**src/rtl/bp_pkg.sv**
```systemverilog
// Shared definitions for the branch predictor: 2-bit counter encodings and
// saturating arithmetic helpers.
package bp_pkg;

    typedef enum logic [1:0] {
        SNT = 2'b00,
        WNT = 2'b01,
        WT  = 2'b10,
        ST  = 2'b11
    } bht_ctr_e;

    localparam logic [1:0]  BHT_RESET = 2'(WNT);
    localparam int unsigned STAT_W    = 32;

    // Count up, holding at strongly-taken.
    function automatic logic [1:0] sat_inc2(input logic [1:0] c);
        return (c == 2'(ST)) ? c : c + 2'd1;
    endfunction

    // Count down, holding at strongly-not-taken.
    function automatic logic [1:0] sat_dec2(input logic [1:0] c);
        return (c == 2'(SNT)) ? c : c - 2'd1;
    endfunction

    // 32-bit statistic counter that sticks at all-ones.
    function automatic logic [STAT_W-1:0] sat_inc32(input logic [STAT_W-1:0] c);
        return (c == '1) ? c : c + STAT_W'(1);
    endfunction

endpackage

```
**src/rtl/bp_btb.sv**
```systemverilog
// Direct-mapped branch target buffer: combinational lookup port, one
// registered write port. Only the valid bits are reset.
module bp_btb #(
    parameter int unsigned XLEN    = 32,
    parameter int unsigned ENTRIES = 16
) (
    input  logic            clk,
    input  logic            rst_n_i,
    input  logic [XLEN-1:0] lk_pc_i,
    output logic            lk_hit_o,
    output logic [XLEN-1:0] lk_target_o,
    input  logic            wr_en_i,
    input  logic [XLEN-1:0] wr_pc_i,
    input  logic [XLEN-1:0] wr_target_i
);

    localparam int unsigned IW = $clog2(ENTRIES);
    localparam int unsigned TW = XLEN - IW - 2;

    logic [ENTRIES-1:0] valid_q;
    logic [TW-1:0]      tag_q [ENTRIES];
    logic [XLEN-1:0]    tgt_q [ENTRIES];

    logic [IW-1:0] lk_idx;
    logic [TW-1:0] lk_tag;
    logic [IW-1:0] wr_idx;
    logic [TW-1:0] wr_tag;
    logic          unused_pc_lsbs;

    assign lk_idx = lk_pc_i[IW+1:2];
    assign lk_tag = lk_pc_i[XLEN-1:IW+2];
    assign wr_idx = wr_pc_i[IW+1:2];
    assign wr_tag = wr_pc_i[XLEN-1:IW+2];

    // Instruction alignment bits never participate in index or tag.
    assign unused_pc_lsbs = ^{lk_pc_i[1:0], wr_pc_i[1:0]};

    // Hit on matching valid tag; otherwise fall through to sequential PC.
    assign lk_hit_o    = valid_q[lk_idx] && (tag_q[lk_idx] == lk_tag);
    assign lk_target_o = lk_hit_o ? tgt_q[lk_idx] : lk_pc_i + XLEN'(4);

    // Valid bits: cleared on reset, set by any taken-branch write.
    always_ff @(posedge clk or negedge rst_n_i) begin
        if (!rst_n_i) begin
            valid_q <= '0;
        end else if (wr_en_i) begin
            valid_q[wr_idx] <= 1'b1;
        end
    end

    // Tag/target payload; contents are don't-care while the valid bit is clear.
    always_ff @(posedge clk) begin
        if (wr_en_i) begin
            tag_q[wr_idx] <= wr_tag;
            tgt_q[wr_idx] <= wr_target_i;
        end
    end

endmodule

```
**src/rtl/branch_predictor.sv**
```systemverilog
// Dynamic branch predictor: 2-bit BHT + direct-mapped BTB, zero-latency
// lookup in IF, training and mispredict redirect from EX, saturating stats.
// Optional gshare indexing is enabled by defining BP_GSHARE_EN.
module branch_predictor
    import bp_pkg::*;
#(
    parameter int unsigned XLEN        = 32,
    parameter int unsigned BHT_ENTRIES = 64,
    parameter int unsigned BTB_ENTRIES = 16,
    parameter int unsigned GHR_W       = 6
) (
    input  logic              clk,
    input  logic              reset,
    input  logic [XLEN-1:0]   if_pc,
    output logic              pred_taken,
    output logic [XLEN-1:0]   pred_target,
    input  logic              ex_valid,
    input  logic              ex_is_branch,
    input  logic [XLEN-1:0]   ex_pc,
    input  logic              ex_taken,
    input  logic [XLEN-1:0]   ex_target,
    input  logic              ex_pred_taken,
    input  logic [XLEN-1:0]   ex_pred_target,
    output logic              redirect,
    output logic [XLEN-1:0]   redirect_pc,
    output logic [STAT_W-1:0] stat_branches,
    output logic [STAT_W-1:0] stat_mispred
);

    localparam int unsigned BHT_IW = $clog2(BHT_ENTRIES);

    logic [1:0]        bht_q [BHT_ENTRIES];
    logic [1:0]        bht_d [BHT_ENTRIES];
    logic [STAT_W-1:0] stat_br_q, stat_br_d;
    logic [STAT_W-1:0] stat_mp_q, stat_mp_d;

    logic [BHT_IW-1:0] lk_idx;
    logic [BHT_IW-1:0] tr_idx;
    logic              res_c;
    logic              mispredict_c;
    logic              btb_hit;
    logic [XLEN-1:0]   btb_target;

`ifdef BP_GSHARE_EN
    logic [GHR_W-1:0] ghr_q, ghr_d;

    // Gshare: PC index folded with global history (pre-shift value for training).
    assign lk_idx = if_pc[BHT_IW+1:2] ^ BHT_IW'(ghr_q);
    assign tr_idx = ex_pc[BHT_IW+1:2] ^ BHT_IW'(ghr_q);

    // Shift the resolved direction into the history.
    always_comb begin
        ghr_d = ghr_q;
        if (res_c) begin
            ghr_d = {ghr_q[GHR_W-2:0], ex_taken};
        end
    end

    // Global history register.
    always_ff @(posedge clk or negedge reset) begin
        if (!reset) begin
            ghr_q <= '0;
        end else begin
            ghr_q <= ghr_d;
        end
    end
`else
    localparam int unsigned UNUSED_GHR_W = GHR_W;

    // Bimodal: PC-only index.
    assign lk_idx = if_pc[BHT_IW+1:2];
    assign tr_idx = ex_pc[BHT_IW+1:2];
`endif

    bp_btb #(
        .XLEN    (XLEN),
        .ENTRIES (BTB_ENTRIES)
    ) u_btb (
        .clk         (clk),
        .rst_n_i     (reset),
        .lk_pc_i     (if_pc),
        .lk_hit_o    (btb_hit),
        .lk_target_o (btb_target),
        .wr_en_i     (res_c & ex_taken),
        .wr_pc_i     (ex_pc),
        .wr_target_i (ex_target)
    );

    // Fetch-side prediction; reads only state registered before this edge.
    assign pred_taken  = reset & btb_hit & bht_q[lk_idx][1];
    assign pred_target = btb_target;

    // EX-side resolution and mispredict detection.
    assign res_c        = ex_valid & ex_is_branch;
    assign mispredict_c = res_c & ((ex_taken != ex_pred_taken) |
                                   (ex_taken & (ex_target != ex_pred_target)));
    assign redirect     = reset & mispredict_c;
    assign redirect_pc  = ex_taken ? ex_target : ex_pc + XLEN'(4);

    // BHT and statistics next-state.
    always_comb begin
        bht_d     = bht_q;
        stat_br_d = stat_br_q;
        stat_mp_d = stat_mp_q;
        if (res_c) begin
            bht_d[tr_idx] = ex_taken ? sat_inc2(bht_q[tr_idx]) : sat_dec2(bht_q[tr_idx]);
            stat_br_d     = sat_inc32(stat_br_q);
            if (mispredict_c) begin
                stat_mp_d = sat_inc32(stat_mp_q);
            end
        end
    end

    // BHT and statistics registers.
    always_ff @(posedge clk or negedge reset) begin
        if (!reset) begin
            for (int i = 0; i < int'(BHT_ENTRIES); i++) begin
                bht_q[i] <= BHT_RESET;
            end
            stat_br_q <= '0;
            stat_mp_q <= '0;
        end else begin
            bht_q     <= bht_d;
            stat_br_q <= stat_br_d;
            stat_mp_q <= stat_mp_d;
        end
    end

    assign stat_branches = stat_br_q;
    assign stat_mispred  = stat_mp_q;

endmodule
```
**config.mk**
```make
export PLATFORM = asap7
export DESIGN_NAME = branch_predictor
export DESIGN_NICKNAME = d
export VERILOG_FILES = /design/src/rtl/bp_pkg.sv /design/src/rtl/bp_btb.sv /design/src/rtl/branch_predictor.sv
export SDC_FILE = /design/constraint.sdc
export NUM_CORES = 2
export LEC_CHECK = 0
export ABC_AREA = 1
export BUFFER_PORTS_ARGS = -buffer_cell BUFx2_ASAP7_75t_R
export CORE_MARGIN = 1
export CORE_UTILIZATION = 35
export CORNER = BC
export CTS_CLUSTER_DIAMETER = 10
export DETAILED_ROUTE_END_ITERATION = 6
export PLACE_DENSITY = 0.63
export RECOVER_POWER = 50
export REMOVE_ABC_BUFFERS = 1
export SYNTH_ARGS = -nofsm -noshare
export SYNTH_HDL_FRONTEND = slang
export SYNTH_SLANG_ARGS = --single-unit
```
**constraint.sdc**
```tcl
# times in ps, capacitances in fF
create_clock -name clk -period 260 [get_ports clk]
set_input_delay 13 -clock clk [delete_from_list [all_inputs] [get_ports clk]]
set_output_delay 13 -clock clk [all_outputs]
set_load 2 [all_outputs]
```
**asap7_excerpts/config.mk**
```make
# Some lines of asap7/config.mk
# The design's config.mk overrides what is set with ?=.
export DONT_USE_CELLS          = *x1p*_ASAP7* *xp*_ASAP7*
export DONT_USE_CELLS          += SDF* ICG*
export MIN_ROUTING_LAYER       ?= M2
export MIN_CLK_ROUTING_LAYER   ?= M4
export MAX_ROUTING_LAYER       ?= M7
```
**asap7_excerpts/tech.lef**
```lef
# Some lines of asap7/lef/asap7_tech_1x_201209.lef
LAYER M1
  TYPE ROUTING ;
  DIRECTION VERTICAL ;
  PITCH 0.036 ;
  WIDTH 0.018 ;
END M1
LAYER M2
  TYPE ROUTING ;
  DIRECTION HORIZONTAL ;
  WIDTH 0.018 ;
  PITCH 0.045 0.036 ;
END M2
LAYER M3
  TYPE ROUTING ;
  DIRECTION VERTICAL ;
  PITCH 0.036 ;
  WIDTH 0.018 ;
END M3
LAYER M4
  TYPE ROUTING ;
  DIRECTION HORIZONTAL ;
  PITCH 0.048 ;
  WIDTH 0.024 ;
END M4
LAYER M5
  TYPE ROUTING ;
  DIRECTION VERTICAL ;
  PITCH 0.048 ;
  WIDTH 0.024 ;
END M5
LAYER M6
  TYPE ROUTING ;
  DIRECTION HORIZONTAL ;
  PITCH 0.064 ;
  WIDTH 0.032 ;
END M6
LAYER M7
  TYPE ROUTING ;
  DIRECTION VERTICAL ;
  PITCH 0.064 ;
  WIDTH 0.032 ;
  TYPE ROUTING ;
  DIRECTION VERTICAL ;
END M7
# Some lines of asap7/lef/asap7sc7p5t_28_R_1x_220121a.lef
SITE asap7sc7p5t
  CLASS CORE ;
  SIZE 0.054 BY 0.270 ;
END asap7sc7p5t
```
**asap7_excerpts/setRC.tcl**
```tcl
# Some lines of asap7/setRC.tcl
# kohm/um and fF/um, for estimates until the routed wires are extracted.
set_layer_rc -layer M2 -resistance 4.62311E-02 -capacitance 1.84542E-01
set_layer_rc -layer M3 -resistance 3.63251E-02 -capacitance 1.53955E-01
set_layer_rc -layer M4 -resistance 2.03083E-02 -capacitance 1.89434E-01
set_layer_rc -layer M5 -resistance 1.93005E-02 -capacitance 1.71593E-01
set_layer_rc -layer M6 -resistance 1.18619E-02 -capacitance 1.76146E-01
set_layer_rc -layer M7 -resistance 1.25311E-02 -capacitance 1.47030E-01
set_wire_rc -signal -resistance 3.23151E-02 -capacitance 1.73323E-01
set_wire_rc -clock -resistance 5.13971E-02 -capacitance 1.44549E-01
```
**asap7_excerpts/cells.lib**
```liberty
/* Parts of the Liberty data used for synthesis and timing (excerpt, values as in the source).
   Cells: for some kinds of gate, the type with the most instances after synthesis. Some cells of
   the worst setup path after synthesis are included. Some of that path's arcs have their delay
   table, in full. Where several tables fit an arc's edges, the slowest sets its delay; tables that
   set no delay on this path are left out. Further tables are examples, with their first few index
   points only. Units and nominal conditions, the same in each file, are given once. Everything else
   is left out. */
/* asap7/lib/NLDM/asap7sc7p5t_AO_RVT_FF_nldm_211120.lib.gz */
library (asap7sc7p5t_AO_RVT_FF_nldm_211120) {
  delay_model : table_lookup;
  capacitive_load_unit (1,ff);
  leakage_power_unit : "1pW";
  time_unit : "1ps";
  voltage_unit : "1V";
  nom_temperature : 0;
  nom_voltage : 0.77;
  operating_conditions (PVT_0P77V_0C) {
    process : 1;
    temperature : 0;
    voltage : 0.77;
  }
  cell (AO21x1_ASAP7_75t_R) {
    area : 0.08748;
    leakage_power () {
      value : 82.0151;
    }
    pin (Y) {
      direction : output;
      function : "(A1 * A2) + (B)";
    }
    pin (A1) {
      direction : input;
      capacitance : 0.620008;
    }
    pin (A2) {
      direction : input;
      capacitance : 0.634173;
    }
    pin (B) {
      direction : input;
      capacitance : 0.634463;
    }
  }
}
/* asap7/lib/NLDM/asap7sc7p5t_INVBUF_RVT_FF_nldm_220122.lib.gz */
library (asap7sc7p5t_INVBUF_RVT_FF_nldm_211120) {
  cell (INVx1_ASAP7_75t_R) {
    area : 0.04374;
    leakage_power () {
      value : 32.6162;
    }
    pin (Y) {
      direction : output;
      function : "!A";
    }
    pin (A) {
      direction : input;
      capacitance : 0.683716;
    }
  }
}
/* asap7/lib/NLDM/asap7sc7p5t_OA_RVT_FF_nldm_211120.lib.gz */
library (asap7sc7p5t_OA_RVT_FF_nldm_211120) {
  lu_table_template (delay_template_7x7_x1) {
    variable_1 : input_net_transition;
    variable_2 : total_output_net_capacitance;
  }
  cell (OAI21x1_ASAP7_75t_R) {
    area : 0.11664;
    pin (Y) {
      direction : output;
      function : "(!A1 * !A2) + (!B)";
      timing () {
        related_pin : "B";
        timing_sense : negative_unate;
        timing_type : combinational;
        when : "(!A1 * A2)";
        cell_rise (delay_template_7x7_x1) {
          index_1 ("5, 10, 20, 40, 80, 160, 320");
          index_2 ("0.72, 1.44, 2.88, 5.76, 11.52, 23.04, 46.08");
          values ( \
            "4.5153, 5.54415, 7.57303, 11.4357, 19.1459, 34.3898, 64.7947", \
            "5.77036, 7.0775, 9.24196, 13.1404, 20.8487, 36.113, 66.6582", \
            "7.50921, 9.28714, 12.1151, 16.6274, 24.3531, 39.5391, 69.91", \
            "9.86958, 12.2873, 16.1448, 22.1334, 31.2917, 46.626, 77.0045", \
            "13.2078, 16.3835, 21.5228, 29.6533, 41.9807, 60.5372, 91.1939", \
            "17.9193, 22.0923, 29.0096, 39.9201, 56.6237, 81.5074, 118.539", \
            "24.5461, 30.0234, 39.1347, 53.7712, 76.0547, 110.118, 159.793" \
          );
        }
      }
    }
    pin (A1) {
      direction : input;
      capacitance : 1.23921;
    }
    pin (A2) {
      direction : input;
      capacitance : 1.07892;
    }
    pin (B) {
      direction : input;
      capacitance : 1.37889;
    }
  }
}
/* asap7/lib/NLDM/asap7sc7p5t_SIMPLE_RVT_FF_nldm_211120.lib.gz */
library (asap7sc7p5t_SIMPLE_RVT_FF_nldm_250407) {
  lu_table_template (delay_template_7x7) {
    variable_1 : input_net_transition;
    variable_2 : total_output_net_capacitance;
  }
  power_lut_template (power_template_7x7) {
    variable_1 : input_transition_time;
    variable_2 : total_output_net_capacitance;
  }
  cell (NOR2x1_ASAP7_75t_R) {
    area : 0.08748;
    cell_leakage_power : 45.8729;
    leakage_power () {
      value : 45.8729;
    }
    pin (Y) {
      direction : output;
      function : "(!A * !B)";
      timing () {
        related_pin : "A";
        timing_sense : negative_unate;
        timing_type : combinational;
        cell_fall (delay_template_7x7) {
          index_1 ("5, 10, 20, 40, 80, 160, 320");
          index_2 ("0.72, 1.44, 2.88, 5.76, 11.52, 23.04, 46.08");
          values ( \
            "6.96654, 8.75091, 12.1944, 18.948, 32.341, 59.0431, 112.399", \
            "8.47459, 10.2766, 13.7406, 20.5226, 33.9263, 60.629, 113.963", \
            "10.7685, 13.0528, 16.8839, 23.7075, 37.1277, 63.8568, 117.242", \
            "13.8616, 16.8677, 21.8466, 29.9675, 43.6113, 70.3589, 123.718", \
            "18.0619, 21.9238, 28.4973, 39.1519, 55.9191, 83.3349, 136.721", \
            "23.8376, 28.8276, 37.3514, 51.4132, 73.4674, 107.691, 162.808", \
            "31.9482, 38.4618, 49.5851, 67.7862, 96.8577, 141.957, 211.3" \
          );
        }
      }
      internal_power () {
        related_pin : "B";
        rise_power (power_template_7x7) {
          index_1 ("5, 10, 20");
          index_2 ("0.72, 1.44, 2.88");
          values ( \
            "0.582777, 0.596245, 0.607077", \
            "0.567803, 0.578972, 0.593691", \
            "0.565157, 0.570824, 0.580211" \
          );
        }
      }
    }
    pin (A) {
      direction : input;
      capacitance : 1.08944;
    }
    pin (B) {
      direction : input;
      capacitance : 1.10419;
    }
  }
}
/* asap7/lib/NLDM/asap7sc7p5t_SEQ_RVT_FF_nldm_220123.lib */
library (asap7sc7p5t_SEQ_RVT_FF_nldm_220123) {
  power_lut_template (passive_power_template_7x1) {
    variable_1 : input_transition_time;
  }
  cell (DFFHQNx1_ASAP7_75t_R) {
    area : 0.2916;
    leakage_power () {
      value : 150.698;
    }
    pin (QN) {
      direction : output;
      function : "IQN";
    }
    pin (CLK) {
      direction : input;
      capacitance : 0.52201;
      internal_power () {
        when : "(!D * !QN)";
        fall_power (passive_power_template_7x1) {
          index_1 ("5, 10, 20");
          values ( \
            "0.729938, 0.724046, 0.718802" \
          );
        }
      }
    }
    pin (D) {
      direction : input;
      capacitance : 0.62135;
    }
    ff (IQN,IQNN) {
      clocked_on : "CLK";
      next_state : "!D";
    }
  }
}
```
The excerpt's cells in the synthesized netlist
{"cell_type": "NOR2x1", "n": 1420, "area_um2": 124.222}
{"cell_type": "AO21x1", "n": 1151, "area_um2": 100.689}
{"cell_type": "DFFHQNx1", "n": 928, "area_um2": 270.605}
{"cell_type": "INVx1", "n": 605, "area_um2": 26.463}
{"cell_type": "OAI21x1", "n": 365, "area_um2": 42.574}
{"cell_type": "types not in the excerpt (43)", "n": 2829, "area_um2": 353.084}
{"cell_type": "all cells", "n": 7298, "area_um2": 917.636}

Slew, load and delay along the worst setup path after synthesis
Ideal clock, no wire load.
{"block": "synth_launch", "kind": "flip-flop to flip-flop", "launch_clock_arrival_ps": 0.0}
{"cell_type": "DFFASRHQNx1", "arc": "CLK->QN", "edge_in_out": "rise->fall", "in_slew_ps": 0.0, "load_cap_fF": 4.09, "arc_delay_ps": 49.3, "t_out_ps": 49.3}
{"cell_type": "NOR2x1", "arc": "B->Y", "edge_in_out": "fall->rise", "in_slew_ps": 32.6, "load_cap_fF": 2.65, "arc_delay_ps": 18.4, "t_out_ps": 67.7}
{"cell_type": "AND4x1", "arc": "A->Y", "edge_in_out": "rise->rise", "in_slew_ps": 24.5, "load_cap_fF": 3.53, "arc_delay_ps": 33.3, "t_out_ps": 100.9}
{"cell_type": "NAND2x1", "arc": "B->Y", "edge_in_out": "rise->fall", "in_slew_ps": 26.8, "load_cap_fF": 4.29, "arc_delay_ps": 18.4, "t_out_ps": 119.3}
{"cell_type": "NOR2x1", "arc": "B->Y", "edge_in_out": "fall->rise", "in_slew_ps": 25.6, "load_cap_fF": 4.01, "arc_delay_ps": 20.8, "t_out_ps": 140.1}
{"cell_type": "AND3x4", "arc": "A->Y", "edge_in_out": "rise->rise", "in_slew_ps": 29.7, "load_cap_fF": 5.04, "arc_delay_ps": 27.2, "t_out_ps": 167.3}
{"cell_type": "NAND2x1", "arc": "B->Y", "edge_in_out": "rise->fall", "in_slew_ps": 14.1, "load_cap_fF": 2.78, "arc_delay_ps": 12.0, "t_out_ps": 179.2}
{"cell_type": "INVx1", "arc": "A->Y", "edge_in_out": "fall->rise", "in_slew_ps": 16.8, "load_cap_fF": 1.73, "arc_delay_ps": 11.5, "t_out_ps": 190.8}
{"cell_type": "NAND2x1", "arc": "B->Y", "edge_in_out": "rise->fall", "in_slew_ps": 14.6, "load_cap_fF": 2.33, "arc_delay_ps": 11.0, "t_out_ps": 201.8}
{"cell_type": "NOR2x1", "arc": "B->Y", "edge_in_out": "fall->rise", "in_slew_ps": 14.9, "load_cap_fF": 1.05, "arc_delay_ps": 9.3, "t_out_ps": 211.2}
{"cell_type": "NOR2x1", "arc": "A->Y", "edge_in_out": "rise->fall", "in_slew_ps": 12.8, "load_cap_fF": 2.53, "arc_delay_ps": 13.8, "t_out_ps": 224.9}
{"cell_type": "INVx1", "arc": "A->Y", "edge_in_out": "fall->rise", "in_slew_ps": 17.7, "load_cap_fF": 3.48, "arc_delay_ps": 16.9, "t_out_ps": 241.8}
{"cell_type": "BUFx3", "arc": "A->Y", "edge_in_out": "rise->rise", "in_slew_ps": 24.1, "load_cap_fF": 10.79, "arc_delay_ps": 25.8, "t_out_ps": 267.5}
{"cell_type": "NAND2x1", "arc": "B->Y", "edge_in_out": "rise->fall", "in_slew_ps": 24.8, "load_cap_fF": 1.38, "arc_delay_ps": 10.3, "t_out_ps": 277.8}
{"cell_type": "OAI21x1", "arc": "B->Y", "edge_in_out": "fall->rise", "in_slew_ps": 13.4, "load_cap_fF": 0.62, "arc_delay_ps": 6.2, "t_out_ps": 284.0}
{"block": "synth_capture", "t_arrival_ps": 284.0, "required_time_ps": 244.6, "setup_slack_ps": -39.4}

==> flow_metrics.tcl <==
set metrics [dict create \
    dr.first_iter.drc_count 1213 \
    maxCapViolations 0 \
    start_util_pct 35.16 \
    finalSetupViolations 33 \
    track_usage_pct 11.17 \
    num_vias 70488 \
    synth_top_area_share_pct 29.49 \
    yosysTopAreaCell "DFFHQNx1" \
    layout_min_cycle_time_ps 384.6 \
    htree_levels 3 \
    cts.sinks 1136 \
    outcome "complete, but fails checks" \
    num_rows 189 \
    power.density_nw_per_um2 21220 \
    cts_inserted_buffers 79 \
    nets 8756 \
    fin_total_pwr_mw 23.17 \
    worst_ep_arrival_time_ps 372 \
    hp-class "in2reg" \
    n_antenna_cell 0 \
    max_slew_margin_pct 25.59 \
    setup_slack_ps -124.6 \
    die_height_um 53.20 \
    wl_per_cell_um 2.931 \
    core_um2 2610 \
    die_w_um 53.20 \
    dp_hpwl_um 19380 \
    drive_gt1_share_pct 27.48 \
    synth_seq_cells 1136 \
    yosys_warnings 1 \
    dr.pass1.iters 5 \
    fmax_mhz 2600 \
    yosys-top-cells-count "NOR2x1 (1420), AO21x1 (1151), DFFHQNx1 (928)" \
    p_leak_nw 641.6 \
    startpoint_type "input pin" \
    wl_m2_um 10150 \
    worst_pin_slew_ps 238.1 \
    ys_types 48 \
    clock_latency_ps 82 \
    end_kind "primary output" \
    postSynth.asyncResetShare_pct 18.31 \
    grt-ovfl-total 0 \
    syn_area_um2 917.6 \
    grt_pass1_wl_um 38900 \
    wl_m4_um 3310 \
    totalWireLength_um 27130 \
    cts_tree "done" \
    finalMaxSlewViolations 0 \
    syn_avg_cell_area_um2 0.1257 \
    syn_to_final_growth_pct 18.98 \
    cp.required_ps 247 \
    first_global_vias 62302 \
    cts_root_buf "BUFx16f" \
    drc 0 \
    fin_crit_sh_pct 147.9 \
    failed_checks "setup timing" \
    synth.area.top_cells "DFFHQNx1 (29%), NOR2x1 (14%), AO21x1 (11%)" \
    hold_slack_ps 9.355 \
    critical_path_class "in2out" \
    viasPerCell 7.616 \
    portBuffers 263 \
    cp_max_fo 26 \
    yosysSeqAreaShare_pct 38.08 \
    cts.path.max_buffers 3 \
    dieArea_um2 2831 \
    hold_viol_final 0 \
    rsz0062_at_grt "yes" \
    worst_ir_drop_vdd_mv 9.427 \
    wl_m3_um 13070 \
    antenna_left 0 \
    clkTransAtPathRegs_ps 14 \
    routabilityCongestion 0.6048 \
    synth_most_common_cell "NOR2x1" \
    io_pins 264 \
    syn_inst 7298 \
    finalSetupTns_ps -3898 \
    synth_ff_type "DFFHQNx1" \
    clock_skew_ps 12.77 \
    grt_max_degree 53 \
]
where the power goes:
| part | internal, mW | switching [mW] | leakage [nW] |
|---|---|---|---|
| logic | 3.32 | 2.92 | 442 |
| clock network | 4.67 | 2.97 | 45.2 |
| registers | 8.32 | 0.965 | 154 |
| total | 16.3 | 6.86 | 642 |
timing repair:
action | in CTS | in global routing
gates cloned | 6 | 2
setup endpoints to repair | 62 | 79
hold buffers | 244 | 0
pin swaps | 29 | 60
endpoints found under the hold margin | 1236 | 0
resized for setup | 72 | 51
setup buffers | 14 | 21
final cells by class:
type | count | area (um2)
Fill cell | 12319 | 1518
Multi-Input combinational cell | 4938 | 496.3
Sequential cell | 1136 | 349.5
Timing Repair Buffer | 1647 | 145.6
Clock buffer | 106 | 39.10
Inverter | 612 | 27.18
Tap cell | 569 | 16.59
Tie cell | 208 | 9.098
Clock inverter | 39 | 8.369
worst paths after layout:
check | startpoint | to | slack, ps | cells after the start
worst max-delay path | if_pc[3] | pred_target[22] | -125 | 18
worst min-delay path | ex_target[25] | u_btb.tgt_q[0][25] | 9 | 5
worst max register to register | stat_mispred[1] | stat_mispred[6] | 3 | 14
worst min register to register | u_btb.valid_q[9] | u_btb.valid_q[9] | 39 | 1
max in group asynchronous | reset | bht_q[58] | 82 | 6
min in group asynchronous | reset | bht_q[73] | 18 | 5
worst max-delay path: stages:
cell and delay [ps]:
BUFx8 18, NAND2x2 37, BUFx3 19, BUFx6f 14, OR2x2 19, NAND2x1 7, OAI21x1 10, NOR2x1 15
NOR3x1 19, NOR2x1 12, NAND2x1 14, NOR2x1 14, NAND3x2 19, BUFx6f 17, BUFx6f 22, NOR3x1 13
NOR2x1 12, BUFx2 17
logic make-up after synthesis:
family / after synthesis / synth area share, %
AOI/OAI and AO/OA: 2468 / 28.29
and+or+nand+nor: 2361 / 23.45
buffers and inverters: 1223 / 8.265
DFF: 1136 / 38.08
xor gates and xnor gates: 109 / 1.905
other: 1 / 0.004767
registers in the layout (all words and copies together) (netlist names):
register	count
stat_branches	32
stat_mispred	32
u_btb.valid_q	16
bht_q	128
u_btb.tag_q	416
u_btb.tgt_q	512
per-layer routing:
metal | share of wire, % | global-route usage (%) | vias to the layer above
M2 | 37 | 26.32 | 39585
M3 | 48 | 22.83 | 4296
M7 | 0 | 0 | -
M1 | - | - | 26249
M5 | 2.2 | 1.631 | 6
M4 | 12 | 3.508 | 352
M6 | 0.0074 | 0 | 0
through the flow:
| stage | setup slack [ps] | utilization [%] | area (um2) | cells |
|---|---|---|---|---|
| floorplan | -784.8 | - | 877.8 | 6894 |
| detailed placement | -98.80 | 39.19 | 1023 | 8826 |
| global placement | -96.01 | 39.19 | 1023 | 8826 |
| finish | -124.6 | 41.84 | 1092 | 9255 |
| global route | -129.1 | 41.84 | 1092 | 9255 |
| CTS | -126.1 | 41.89 | 1093 | 9235 |
cells in the final DEF, fill, tap and decap left out, types with 75 or more instances in the layout:
cell type / instances
TIEHIx1: 208
OA21x2: 116
BUFx3: 885
BUFx2: 605
BUFx24: 75
INVx1: 599
NOR2x1: 1412
AO21x1: 1150
AOI21x1: 576
DFFASRHQNx1: 208
BUFx6f: 146
NAND2x1: 485
OAI21x1: 365
AND3x1: 82
AND2x2: 170
DFFHQNx1: 928
AO22x1: 76
(Power assumes the default switching activity.)
